Note: the PDK is modified. The flow below ran on IHP SG13G2 with a modified .lib file, in which the cells' delays, pin capacitances and power were randomly rescaled. The results are therefore not those of the original IHP SG13G2. The other PDK files (.lef, .gds, wire RC) are unchanged.

## config.mk

```make
export PLATFORM = ihp-sg13g2
export DESIGN_NAME = ex_mem_stage
export DESIGN_NICKNAME = d
export VERILOG_FILES = /design/src/rtl/ex_mem_stage.sv
export SDC_FILE = /design/constraint.sdc
export NUM_CORES = 1
export LEC_CHECK = 0
export ABC_AREA = 1
export BUFFER_PORTS_ARGS = -buffer_cell sg13g2_buf_2
export CELL_PAD_IN_SITES_DETAIL_PLACEMENT = 0
export CELL_PAD_IN_SITES_GLOBAL_PLACEMENT = 1
export CORE_ASPECT_RATIO = 1.5
export CORE_MARGIN = 17
export CORE_UTILIZATION = 45
export CTS_BUF_LIST = sg13g2_buf_2
export DETAILED_ROUTE_END_ITERATION = 10
export GPL_TIMING_DRIVEN = 0
export LIB_FILES = /design/modified/sg13g2_stdcell_typ_1p20V_25C.lib
export PLACE_DENSITY_LB_ADDON = 0.1
export SYNTH_ARGS = -nofsm -noshare
export SYNTH_HDL_FRONTEND = slang
export SYNTH_SLANG_ARGS = --single-unit
```

## constraint.sdc

```tcl
create_clock -name clk -period 7.3 [get_ports clk]
set_input_delay 2.19 -clock clk [delete_from_list [all_inputs] [get_ports clk]]
set_output_delay 2.19 -clock clk [all_outputs]
set_load 0.005 [all_outputs]
```

## src/rtl/ex_mem_stage.sv

```systemverilog
`default_nettype none
// ============================================================================
//  Module      : ex_mem_stage
//  Description : EX/MEM pipeline stage with a valid/ready handshake and a
//                2-entry skid buffer. in_ready is a function of reset and
//                registered state only, so MEM back-pressure has no
//                combinational path to EX. A saturating counter records
//                cycles in which a valid bundle waits on MEM.
//  Revision    : 1.0  initial release
// ============================================================================
module ex_mem_stage #(
    parameter int WB_W   = 2,
    parameter int M_W    = 3,
    parameter int PC_W   = 8,
    parameter int DATA_W = 32,
    parameter int REG_W  = 5,
    parameter int CNT_W  = 16
) (
    input  logic              clk,
    input  logic              rst,
    input  logic              flush,
    input  logic              in_valid,
    output logic              in_ready,
    input  logic [WB_W-1:0]   WB,
    input  logic [M_W-1:0]    M,
    input  logic [PC_W-1:0]   PC,
    input  logic              zero,
    input  logic [DATA_W-1:0] ALUresult,
    input  logic [DATA_W-1:0] writeData,
    input  logic [REG_W-1:0]  writeRegister,
    output logic              out_valid,
    input  logic              out_ready,
    output logic [WB_W-1:0]   WB_output,
    output logic [M_W-1:0]    M_output,
    output logic [PC_W-1:0]   PC_output,
    output logic              zero_output,
    output logic [DATA_W-1:0] ALUresult_output,
    output logic [DATA_W-1:0] writeData_output,
    output logic [REG_W-1:0]  writeRegister_output,
    output logic [CNT_W-1:0]  stall_cnt
);

    // Control fields (WB, M) sit in the upper bits of a bundle so a bubble
    // can zero them while the data fields below keep their last value.
    localparam int c_CTL_W  = WB_W + M_W;
    localparam int c_KEEP_W = PC_W + 1 + 2 * DATA_W + REG_W;
    localparam int c_BUN_W  = c_CTL_W + c_KEEP_W;
    localparam logic [CNT_W-1:0] c_CNT_MAX = {CNT_W{1'b1}};

    // State bits are {main_v, skid_v}; the (0,1) pattern is not encodable.
    typedef enum logic [1:0] {
        ST_EMPTY = 2'b00,
        ST_FULL  = 2'b10,
        ST_SKID  = 2'b11
    } state_t;

    state_t               r_state;
    logic [c_BUN_W-1:0]   r_main;
    logic [c_BUN_W-1:0]   r_skid;
    logic [CNT_W-1:0]     r_stall_cnt;

    logic                 w_main_v;
    logic                 w_skid_v;
    logic                 w_accept;
    logic                 w_drain;
    logic [c_BUN_W-1:0]   w_in;
    logic [c_BUN_W-1:0]   w_bubble;

    assign w_main_v = (r_state != ST_EMPTY);
    assign w_skid_v = (r_state == ST_SKID);
    assign in_ready = !rst && !w_skid_v;
    assign out_valid = w_main_v;
    assign w_accept = in_valid && in_ready;
    assign w_drain  = w_main_v && out_ready;

    assign w_in     = {WB, M, PC, zero, ALUresult, writeData, writeRegister};
    assign w_bubble = {{c_CTL_W{1'b0}}, r_main[c_KEEP_W-1:0]};

    assign {WB_output, M_output, PC_output, zero_output,
            ALUresult_output, writeData_output, writeRegister_output} = r_main;
    assign stall_cnt = r_stall_cnt;

    // Slot occupancy and data movement; reset beats flush beats handshake.
    always_ff @(posedge clk) begin
        if (rst) begin
            r_state <= ST_EMPTY;
            r_main  <= '0;
            r_skid  <= '0;
        end else if (flush) begin
            r_state <= ST_EMPTY;
            r_main  <= w_bubble;
        end else begin
            case (r_state)
                ST_EMPTY: begin
                    if (w_accept) begin
                        r_main  <= w_in;
                        r_state <= ST_FULL;
                    end
                end
                ST_FULL: begin
                    if (w_accept && w_drain) begin
                        r_main <= w_in;
                    end else if (w_accept) begin
                        r_skid  <= w_in;
                        r_state <= ST_SKID;
                    end else if (w_drain) begin
                        r_main  <= w_bubble;
                        r_state <= ST_EMPTY;
                    end
                end
                ST_SKID: begin
                    // in_ready is low here, so only the older entry moves.
                    if (w_drain) begin
                        r_main  <= r_skid;
                        r_state <= ST_FULL;
                    end
                end
                default: begin
                    r_state <= ST_EMPTY;
                    r_main  <= w_bubble;
                end
            endcase
        end
    end

    // Saturating count of cycles where a valid bundle is held back by MEM.
    always_ff @(posedge clk) begin
        if (rst) begin
            r_stall_cnt <= '0;
        end else if (w_main_v && !out_ready && !flush && (r_stall_cnt != c_CNT_MAX)) begin
            r_stall_cnt <= r_stall_cnt + 1'b1;
        end
    end

endmodule
`default_nettype wire

```

## ihp-sg13g2_excerpts/config.mk

```make
# From ihp-sg13g2/config.mk (excerpt)
# The design's config.mk overrides what is set with ?=.
export DONT_USE_CELLS += \
sg13g2_lgcp_1 \
sg13g2_sighold \
sg13g2_slgcp_1 \
sg13g2_dfrbp_2
export IO_PLACER_V ?= Metal2
export IO_PLACER_H ?= Metal3
export MIN_ROUTING_LAYER    ?= Metal2
export MAX_ROUTING_LAYER    ?= Metal5
```

## ihp-sg13g2_excerpts/tech.lef

```lef
# From ihp-sg13g2/lef/sg13g2_tech.lef (excerpt)
LAYER Metal2
  TYPE ROUTING ;
  DIRECTION VERTICAL ;
  PITCH 0.48 ;
  WIDTH 0.20 ;
END Metal2
LAYER Metal3
  TYPE ROUTING ;
  DIRECTION HORIZONTAL ;
  PITCH 0.42 ;
  WIDTH 0.20 ;
END Metal3
LAYER Metal4
  TYPE ROUTING ;
  DIRECTION VERTICAL ;
  PITCH 0.48 ;
  WIDTH 0.20 ;
END Metal4
LAYER Metal5
  TYPE ROUTING ;
  DIRECTION HORIZONTAL ;
  PITCH 0.42 ;
  WIDTH 0.20 ;
END Metal5
# From ihp-sg13g2/lef/sg13g2_stdcell.lef (excerpt)
SITE CoreSite
  CLASS CORE ;
  SIZE 0.48 BY 3.78 ;
END CoreSite
```

## ihp-sg13g2_excerpts/setRC.tcl

```tcl
# From ihp-sg13g2/setRC.tcl (excerpt)
# Resistance in kohm and capacitance in pF, per um of wire. Final timing uses extracted values instead.
set_layer_rc -layer Metal2 -resistance 2.53519E-03 -capacitance 1.69121E-04
set_layer_rc -layer Metal3 -resistance 1.54329E-03 -capacitance 1.82832E-04
set_layer_rc -layer Metal4 -resistance 6.31424E-04 -capacitance 1.66454E-04
set_layer_rc -layer Metal5 -resistance 6.84051E-04 -capacitance 8.57431E-05
set_wire_rc -signal -resistance 2.07259E-03 -capacitance 1.73072E-04
set_wire_rc -clock -resistance 2.48603E-03 -capacitance 1.44812E-04
```

## ihp-sg13g2_excerpts/modified/cells.lib

```liberty
/* Modified .lib (not the original IHP SG13G2 values) */
/* An excerpt, not the whole library; the values are the modified ones that the flow read. Cells:
   for some kinds of gate, the type with the most total area after synthesis. It also covers part of
   the worst setup path after layout. Delay tables are given for some arcs of that path, cut to the
   rows and columns near its slews and loads. The other tables are samples, cut to their first index
   points. Other cells, attributes and tables are omitted. */
/* /design/modified/sg13g2_stdcell_typ_1p20V_25C.lib (modified) */
library (sg13g2_stdcell_typ_1p20V_25C) {
  delay_model : table_lookup;
  capacitive_load_unit (1,pf);
  leakage_power_unit : "1pW";
  time_unit : "1ns";
  voltage_unit : "1V";
  nom_voltage : 1.2;
  power_lut_template (POWER_7x7ds1) {
    variable_1 : input_transition_time;
    variable_2 : total_output_net_capacitance;
  }
  lu_table_template (TIMING_DELAY_7x7ds1) {
    variable_1 : input_net_transition;
    variable_2 : total_output_net_capacitance;
  }
  power_lut_template (passive_POWER_7x1ds1) {
    variable_1 : input_transition_time;
  }
  cell (sg13g2_a221oi_1) {
    area : 14.5152;
    cell_leakage_power : 134.178;
    pin (Y) {
      direction : "output";
      function : "!((A1*A2)+(B1*B2)+C1)";
      timing () {
        related_pin : "A1";
        timing_sense : negative_unate;
        timing_type : combinational;
        cell_rise (TIMING_DELAY_7x7ds1) {
          index_1 ("0.0186, 0.0966");
          index_2 ("0.001, 0.0234");
          values ( \
            "0.107858, 0.310424", \
            "0.136488, 0.341178" \
          );
        }
      }
      internal_power () {
        related_pin : "C1";
        rise_power (POWER_7x7ds1) {
          index_1 ("0.0186, 0.0966");
          index_2 ("0.001, 0.0234, 0.039");
          values ( \
            "0.0022385, 0.00242619, 0.00242681", \
            "0.00215244, 0.00228264, 0.00230341" \
          );
        }
      }
    }
    pin (A1) {
      direction : "input";
      capacitance : 0.00296655;
    }
    pin (A2) {
      direction : "input";
      capacitance : 0.00300247;
    }
    pin (B1) {
      direction : "input";
      capacitance : 0.00292453;
    }
    pin (B2) {
      direction : "input";
      capacitance : 0.00302059;
    }
    pin (C1) {
      direction : "input";
      capacitance : 0.0028559;
    }
  }
  cell (sg13g2_buf_1) {
    area : 7.2576;
    cell_leakage_power : 118.039;
    pin (X) {
      direction : "output";
      function : "A";
      timing () {
        related_pin : "A";
        timing_sense : positive_unate;
        timing_type : combinational;
        cell_rise (TIMING_DELAY_7x7ds1) {
          index_1 ("0.0186, 0.0966, 0.174, 0.3294, 0.6408, 1.263");
          index_2 ("0.001, 0.0234, 0.039, 0.0648");
          values ( \
            "0.0685872, 0.159135, 0.21927, 0.31853", \
            "0.114505, 0.205935, 0.266167, 0.365272", \
            "0.143227, 0.235675, 0.295793, 0.395065", \
            "0.183413, 0.279732, 0.339737, 0.43856", \
            "0.237437, 0.343631, 0.403121, 0.501819", \
            "0.31017, 0.434937, 0.49432, 0.59223" \
          );
        }
      }
    }
    pin (A) {
      direction : "input";
      capacitance : 0.00208232;
    }
  }
  cell (sg13g2_buf_2) {
    area : 9.072;
    pin (X) {
      direction : "output";
      function : "A";
      timing () {
        related_pin : "A";
        timing_sense : positive_unate;
        timing_type : combinational;
        cell_fall (TIMING_DELAY_7x7ds1) {
          index_1 ("0.0186, 0.0966, 0.174");
          index_2 ("0.001, 0.0468, 0.078");
          values ( \
            "0.0842458, 0.169144, 0.217634", \
            "0.134314, 0.221006, 0.269613", \
            "0.167231, 0.256552, 0.305371" \
          );
        }
      }
    }
    pin (A) {
      direction : "input";
      capacitance : 0.00240972;
    }
  }
  cell (sg13g2_dfrbpq_1) {
    area : 48.9888;
    cell_leakage_power : 541.147;
    pin (Q) {
      direction : "output";
      function : "IQ";
      timing () {
        related_pin : "CLK";
        timing_sense : non_unate;
        timing_type : rising_edge;
        cell_rise (TIMING_DELAY_7x7ds1) {
          index_1 ("0.0186, 0.0966, 0.174");
          index_2 ("0.001, 0.0234");
          values ( \
            "0.275109, 0.389939", \
            "0.341234, 0.457076", \
            "0.386412, 0.50204" \
          );
        }
      }
    }
    pin (CLK) {
      direction : "input";
      capacitance : 0.0025758;
      internal_power () {
        rise_power (passive_POWER_7x1ds1) {
          index_1 ("0.0186, 0.0966, 0.174");
          values ( \
            "0.0102735, 0.00991427, 0.00993882" \
          );
        }
      }
    }
    pin (D) {
      direction : "input";
      capacitance : 0.00132025;
    }
    pin (RESET_B) {
      direction : "input";
      capacitance : 0.00473059;
    }
    ff (IQ,IQN) {
      clear : "RESET_B'";
      clocked_on : "CLK";
      next_state : "D";
    }
  }
  cell (sg13g2_inv_1) {
    area : 5.4432;
    cell_leakage_power : 37.1719;
    pin (Y) {
      direction : "output";
      function : "!(A)";
      timing () {
        related_pin : "A";
        timing_sense : negative_unate;
        timing_type : combinational;
        cell_rise (TIMING_DELAY_7x7ds1) {
          index_1 ("0.0186, 0.0966, 0.174");
          index_2 ("0.001, 0.0234");
          values ( \
            "0.0368108, 0.151965", \
            "0.0713018, 0.228008", \
            "0.0885321, 0.288244" \
          );
        }
      }
    }
    pin (A) {
      direction : "input";
      capacitance : 0.00283878;
    }
  }
  cell (sg13g2_nand2_1) {
    area : 7.2576;
    cell_leakage_power : 56.8719;
    pin (Y) {
      direction : "output";
      function : "!(A*B)";
      timing () {
        related_pin : "A";
        timing_sense : negative_unate;
        timing_type : combinational;
        cell_rise (TIMING_DELAY_7x7ds1) {
          index_1 ("0.0186, 0.0966");
          index_2 ("0.001, 0.0234");
          values ( \
            "0.0363488, 0.138976", \
            "0.069929, 0.207221" \
          );
        }
      }
    }
    pin (A) {
      direction : "input";
      capacitance : 0.00230874;
    }
    pin (B) {
      direction : "input";
      capacitance : 0.0023825;
    }
  }
  cell (sg13g2_nor2_1) {
    area : 7.2576;
    pin (Y) {
      direction : "output";
      function : "!(A+B)";
      timing () {
        related_pin : "A";
        timing_sense : negative_unate;
        timing_type : combinational;
        cell_fall (TIMING_DELAY_7x7ds1) {
          index_1 ("0.0966, 0.174, 0.3294");
          index_2 ("0.001, 0.0234");
          values ( \
            "0.0581235, 0.139269", \
            "0.0751596, 0.179269", \
            "0.0979606, 0.239616" \
          );
        }
      }
    }
    pin (A) {
      direction : "input";
      capacitance : 0.00258458;
    }
    pin (B) {
      direction : "input";
      capacitance : 0.0024812;
    }
  }
  cell (sg13g2_nor3_1) {
    area : 9.072;
    cell_leakage_power : 49.4437;
    pin (Y) {
      direction : "output";
      function : "!(A+B+C)";
      internal_power () {
        related_pin : "C";
        rise_power (POWER_7x7ds1) {
          index_1 ("0.0186, 0.0966");
          index_2 ("0.001, 0.0234, 0.039");
          values ( \
            "0.00176934, 0.00196396, 0.00196013", \
            "0.00168893, 0.00183618, 0.00184516" \
          );
        }
      }
    }
    pin (A) {
      direction : "input";
      capacitance : 0.00255933;
    }
    pin (B) {
      direction : "input";
      capacitance : 0.00256892;
    }
    pin (C) {
      direction : "input";
      capacitance : 0.00246395;
    }
  }
  cell (sg13g2_o21ai_1) {
    area : 9.072;
    cell_leakage_power : 105.111;
    pin (Y) {
      direction : "output";
      function : "!((A1+A2)*B1)";
      timing () {
        related_pin : "A1";
        timing_sense : negative_unate;
        timing_type : combinational;
        cell_rise (TIMING_DELAY_7x7ds1) {
          index_1 ("0.0186, 0.0966");
          index_2 ("0.001, 0.0234");
          values ( \
            "0.108283, 0.362276", \
            "0.154464, 0.414772" \
          );
        }
      }
    }
    pin (A1) {
      direction : "input";
      capacitance : 0.00323669;
    }
    pin (A2) {
      direction : "input";
      capacitance : 0.00320698;
    }
    pin (B1) {
      direction : "input";
      capacitance : 0.00308124;
    }
  }
  cell (sg13g2_tiehi) {
    area : 7.2576;
    cell_leakage_power : 58.0661;
    pin (L_HI) {
      direction : "output";
      function : "1";
    }
  }
  cell (sg13g2_xnor2_1) {
    area : 14.5152;
    cell_leakage_power : 175.29;
    pin (Y) {
      direction : "output";
      function : "!(A^B)";
      timing () {
        related_pin : "A";
        timing_sense : non_unate;
        timing_type : combinational;
        cell_rise (TIMING_DELAY_7x7ds1) {
          index_1 ("0.0186, 0.0966");
          index_2 ("0.001, 0.0234, 0.039");
          values ( \
            "0.0794183, 0.272166, 0.403467", \
            "0.119629, 0.319131, 0.450963" \
          );
        }
      }
    }
    pin (A) {
      direction : "input";
      capacitance : 0.00399147;
    }
    pin (B) {
      direction : "input";
      capacitance : 0.0036127;
    }
  }
}
```

(results with the modified .lib)
* Cells and area after synthesis, for the excerpt's cell types
Cells by type:
- dfrbpq_1 | number 184, total area 9013.9 um2
- a221oi_1 | number 83, total area 1204.8 um2
- nor3_1 | number 101, total area 916.3 um2
- nor2_1 | number 111, total area 805.6 um2
- o21ai_1 | number 83, total area 753.0 um2
- inv_1 | number 106, total area 577.0 um2
- buf_1 | number 69, total area 500.8 um2
- xnor2_1 | number 8, total area 116.1 um2
- buf_2 | number 5, total area 45.4 um2
- nand2_1 | number 4, total area 29.0 um2
- tiehi | number 1, total area 7.3 um2
- other types (14) | number 134, total area 1400.7 um2
- all cells | number 889, total area 15369.8 um2

* Worst setup path after layout, arc by arc
Loads are pin plus wire capacitance. Wire resistance can move a delay away from a plain table lookup.
Launch: kind input port to output port, arrival at the input port 2.1900 ns
Arcs:
- buf_1 | pins A->X, transitions rise->rise, wire delay to the input 0.0003 ns, slew at the input 0.0005 ns, fanout 4, load capacitance 0.0132 pF, cell delay 0.1071 ns
- buf_1 | pins A->X, transitions rise->rise, wire delay to the input 0.0001 ns, slew at the input 0.0846 ns, fanout 3, load capacitance 0.0316 pF, cell delay 0.2297 ns
- buf_1 | pins A->X, transitions rise->rise, wire delay to the input 0.0004 ns, slew at the input 0.1858 ns, fanout 8, load capacitance 0.0623 pF, cell delay 0.3880 ns
- buf_1 | pins A->X, transitions rise->rise, wire delay to the input 0.0005 ns, slew at the input 0.3559 ns, fanout 3, load capacitance 0.0421 pF, cell delay 0.3564 ns
- buf_1 | pins A->X, transitions rise->rise, wire delay to the input 0.0007 ns, slew at the input 0.2448 ns, fanout 8, load capacitance 0.0336 pF, cell delay 0.2947 ns
- nor2_1 | pins A->Y, transitions rise->fall, wire delay to the input 0.0005 ns, slew at the input 0.1977 ns, fanout 1, load capacitance 0.0033 pF, cell delay 0.0897 ns
- buf_2 | pins A->X, transitions fall->fall, wire delay to the input 0.0000 ns, slew at the input 0.0590 ns, fanout 1, load capacitance 0.0081 pF, cell delay 0.1234 ns
At the end point: arrival time 3.7817 ns, data required time 5.1100 ns, setup slack 1.3283 ns

(results with the modified .lib)
==> out/results.tsv <==
metric	value	unit
synth_flop_cell	dfrbpq_1	
cts.path.max_buffers	3	
ios	189	
yosys_register_bits	184	
antenna_found_initial	0	
p_per_area	88.9	mW/mm^2
path_max_fanout	8	
routed_via_density	5.57	
synth_seq_area_share	58.6	%
status	finished with violations	
track_usage	10.2	%
grt_max_degree	17	
taps	0	
clkTransAtPathRegs	80	ps
metal4_length	1240	um
arrival	3780	ps
clkSinkCount	184	
syn2layout_area_growth	26.3	%
required	5110	ps
holdPathStages	2	
cp-start-kind	input pin	
violations	fanout limit	
dr.pass1.iters	4	
coreArea	0.0335	mm^2
fin_tns_setup	0	ps
ctsResizeCount	0	
ant_nets	0	
wl_metal2	19800	um
finalSetupViolCount	0	
maxSlewHeadroom	85.8	%
wl	36800	um
htree_levels	5	
synthDistinctLibCells	25	
r2r_cells	17	
cap_viol_max_count	0	
dp_hpwl	29100	um
worst_setup_path_end_kind	output port	
drv_fanout	1	
syn_area_per_cell	17.3	um^2
clock_tree.root_cell	buf_2	
crit-reg2reg-launch	r_state[1]	
netlist_instances	889	
postCtsSetupRepairBufs	0	
regArea	0.00901	mm^2
portBuffers	186	
hold_buffers	0	
worstMarginPinSlew	356	ps
wl_per_cell	26.5	um
worstSkewPairLatency	650	ps
dieArea	0.0481	mm^2
cts_buffers	49	
synth_area	0.0154	mm^2
wl_metal3	15700	um
vias	7742	
place.gp.congestion	0.520	
irDropWorstVdd	723	uV
die_w	185	um
drc	0	
layout_common_cells	buf_2, dfrbpq_1, tiehi	
crit_type	in2out	
startpoint	rst	
final_common_cell	buf_2	
p_leak	936	nW
tritoncts	done	
nets	1471	
insertedDiodeCount	0	
grt_pass1_vias	8028	
multi_input_area	0.00510	mm^2
rsz0062_at_grt	no	
grt_overflow	0	
min_period_over_period	81.8	%
initial_core_util	45.9	%
drt-initial-drc-count	452	
hold_path.startpoint	r_main[6]	
n_fill_cell	1912	
drive_gt1_share	19.2	%
min_path_type	reg2reg	
placed_cells	1332	
grt_pass1_wl	55900	um
hold_viol_final	0	
fin_skew	27.8	ps
final_max_slew_viol_count	0	
fp-row-count	59	
yosysWarnings	1	
finalCriticalPeriod	5970	ps
fmax	167	MHz
fin_cells	1389	
die_h	260	um
[routing by layer]
layer,global-route usage [%],up-vias,share of wire (%)
Metal1,-,4039,-
Metal2,26.2,3531,54
Metal3,15.6,170,43
Metal4,0,2,3.4
Metal5,0,-,0.011
[cells by family (layout without fill, tap and decap cells)]
kind of cell / Yosys count / after routing / synth area share [%]
other cells: 1 / 184 / 0.0472
flops: 184 / 184 / 58.6
compound gates: 261 / 261 / 18.4
buf+inv: 189 / 506 / 8.10
xor+xnor: 10 / 10 / 0.944
simple gates: 244 / 244 / 13.9
[report_power, final]
part	switching [W]	internal, W	total [W]
logic	0.0000767	0.0000343	0.000111
clock network	0.000227	0.0000923	0.000320
registers	0.00000995	0.00128	0.00129
total	0.000314	0.00141	0.00173
[worst paths after layout]
path / end / slack [ps]
setup / recovery: in_ready / 1330
hold / removal: r_main[6] / 520
setup reg to reg: r_main[21] / 4150
hold reg to reg: r_main[6] / 520
[cells in the mapped netlist, types with 3 or more instances]
master | number | share of area [%]
nor2_1 | 111 | 5.2
nor2b_1 | 9 | 0.53
o21ai_1 | 83 | 4.9
buf_2 | 5 | 0.30
xnor2_1 | 8 | 0.76
a221oi_1 | 83 | 7.8
inv_1 | 106 | 3.8
nand2_1 | 4 | 0.19
a21oi_1 | 93 | 5.5
dfrbpq_1 | 184 | 59
nor4_2 | 3 | 0.42
nor3_2 | 11 | 1.2
nor3_1 | 101 | 6.0
buf_1 | 69 | 3.3
buf_4 | 5 | 0.47
[area by class of cell]
| cell class | count | area share [%] |
|---|---|---|
| timing repair buffer | 260 | 11.5 |
| clock buffer | 49 | 2.29 |
| clock inverter | 8 | 0.224 |
| sequential | 184 | 46.4 |
| multi-input combinational | 515 | 26.3 |
| buffer | 80 | 3.31 |
| inverter | 109 | 3.10 |
| tie | 184 | 6.88 |
[worst max-delay path: stages]
cell    delay [ps]
buf_1          110
buf_1          230
buf_1          390
buf_1          360
buf_1          290
nor2_1          90
buf_2          120
[sequential cells by signal, summed over array words and instances (netlist names)]
signal / flops
r_state: 2
r_skid: 83
stall_cnt: 16
r_main: 83
[metrics by stage]
| stage | hold WS, ps | utilization (%) | instance area (um^2) | power, W | setup WS (ps) |
|---|---|---|---|---|---|
| after floorplan | 461 | - | 16700 | 0.00138 | 2330 |
| final | 517 | 57.9 | 19400 | 0.00173 | 1330 |
| after detailed placement | 474 | 56.5 | 18900 | 0.00144 | 1260 |
| after global placement | 473 | 54.9 | 18400 | 0.00143 | 1690 |
| after global routing | 543 | 57.9 | 19400 | 0.00179 | 1130 |
| after CTS | 520 | 57.9 | 19400 | 0.00173 | 1260 |
No activity file was read; power rests on OpenSTA's default activity.
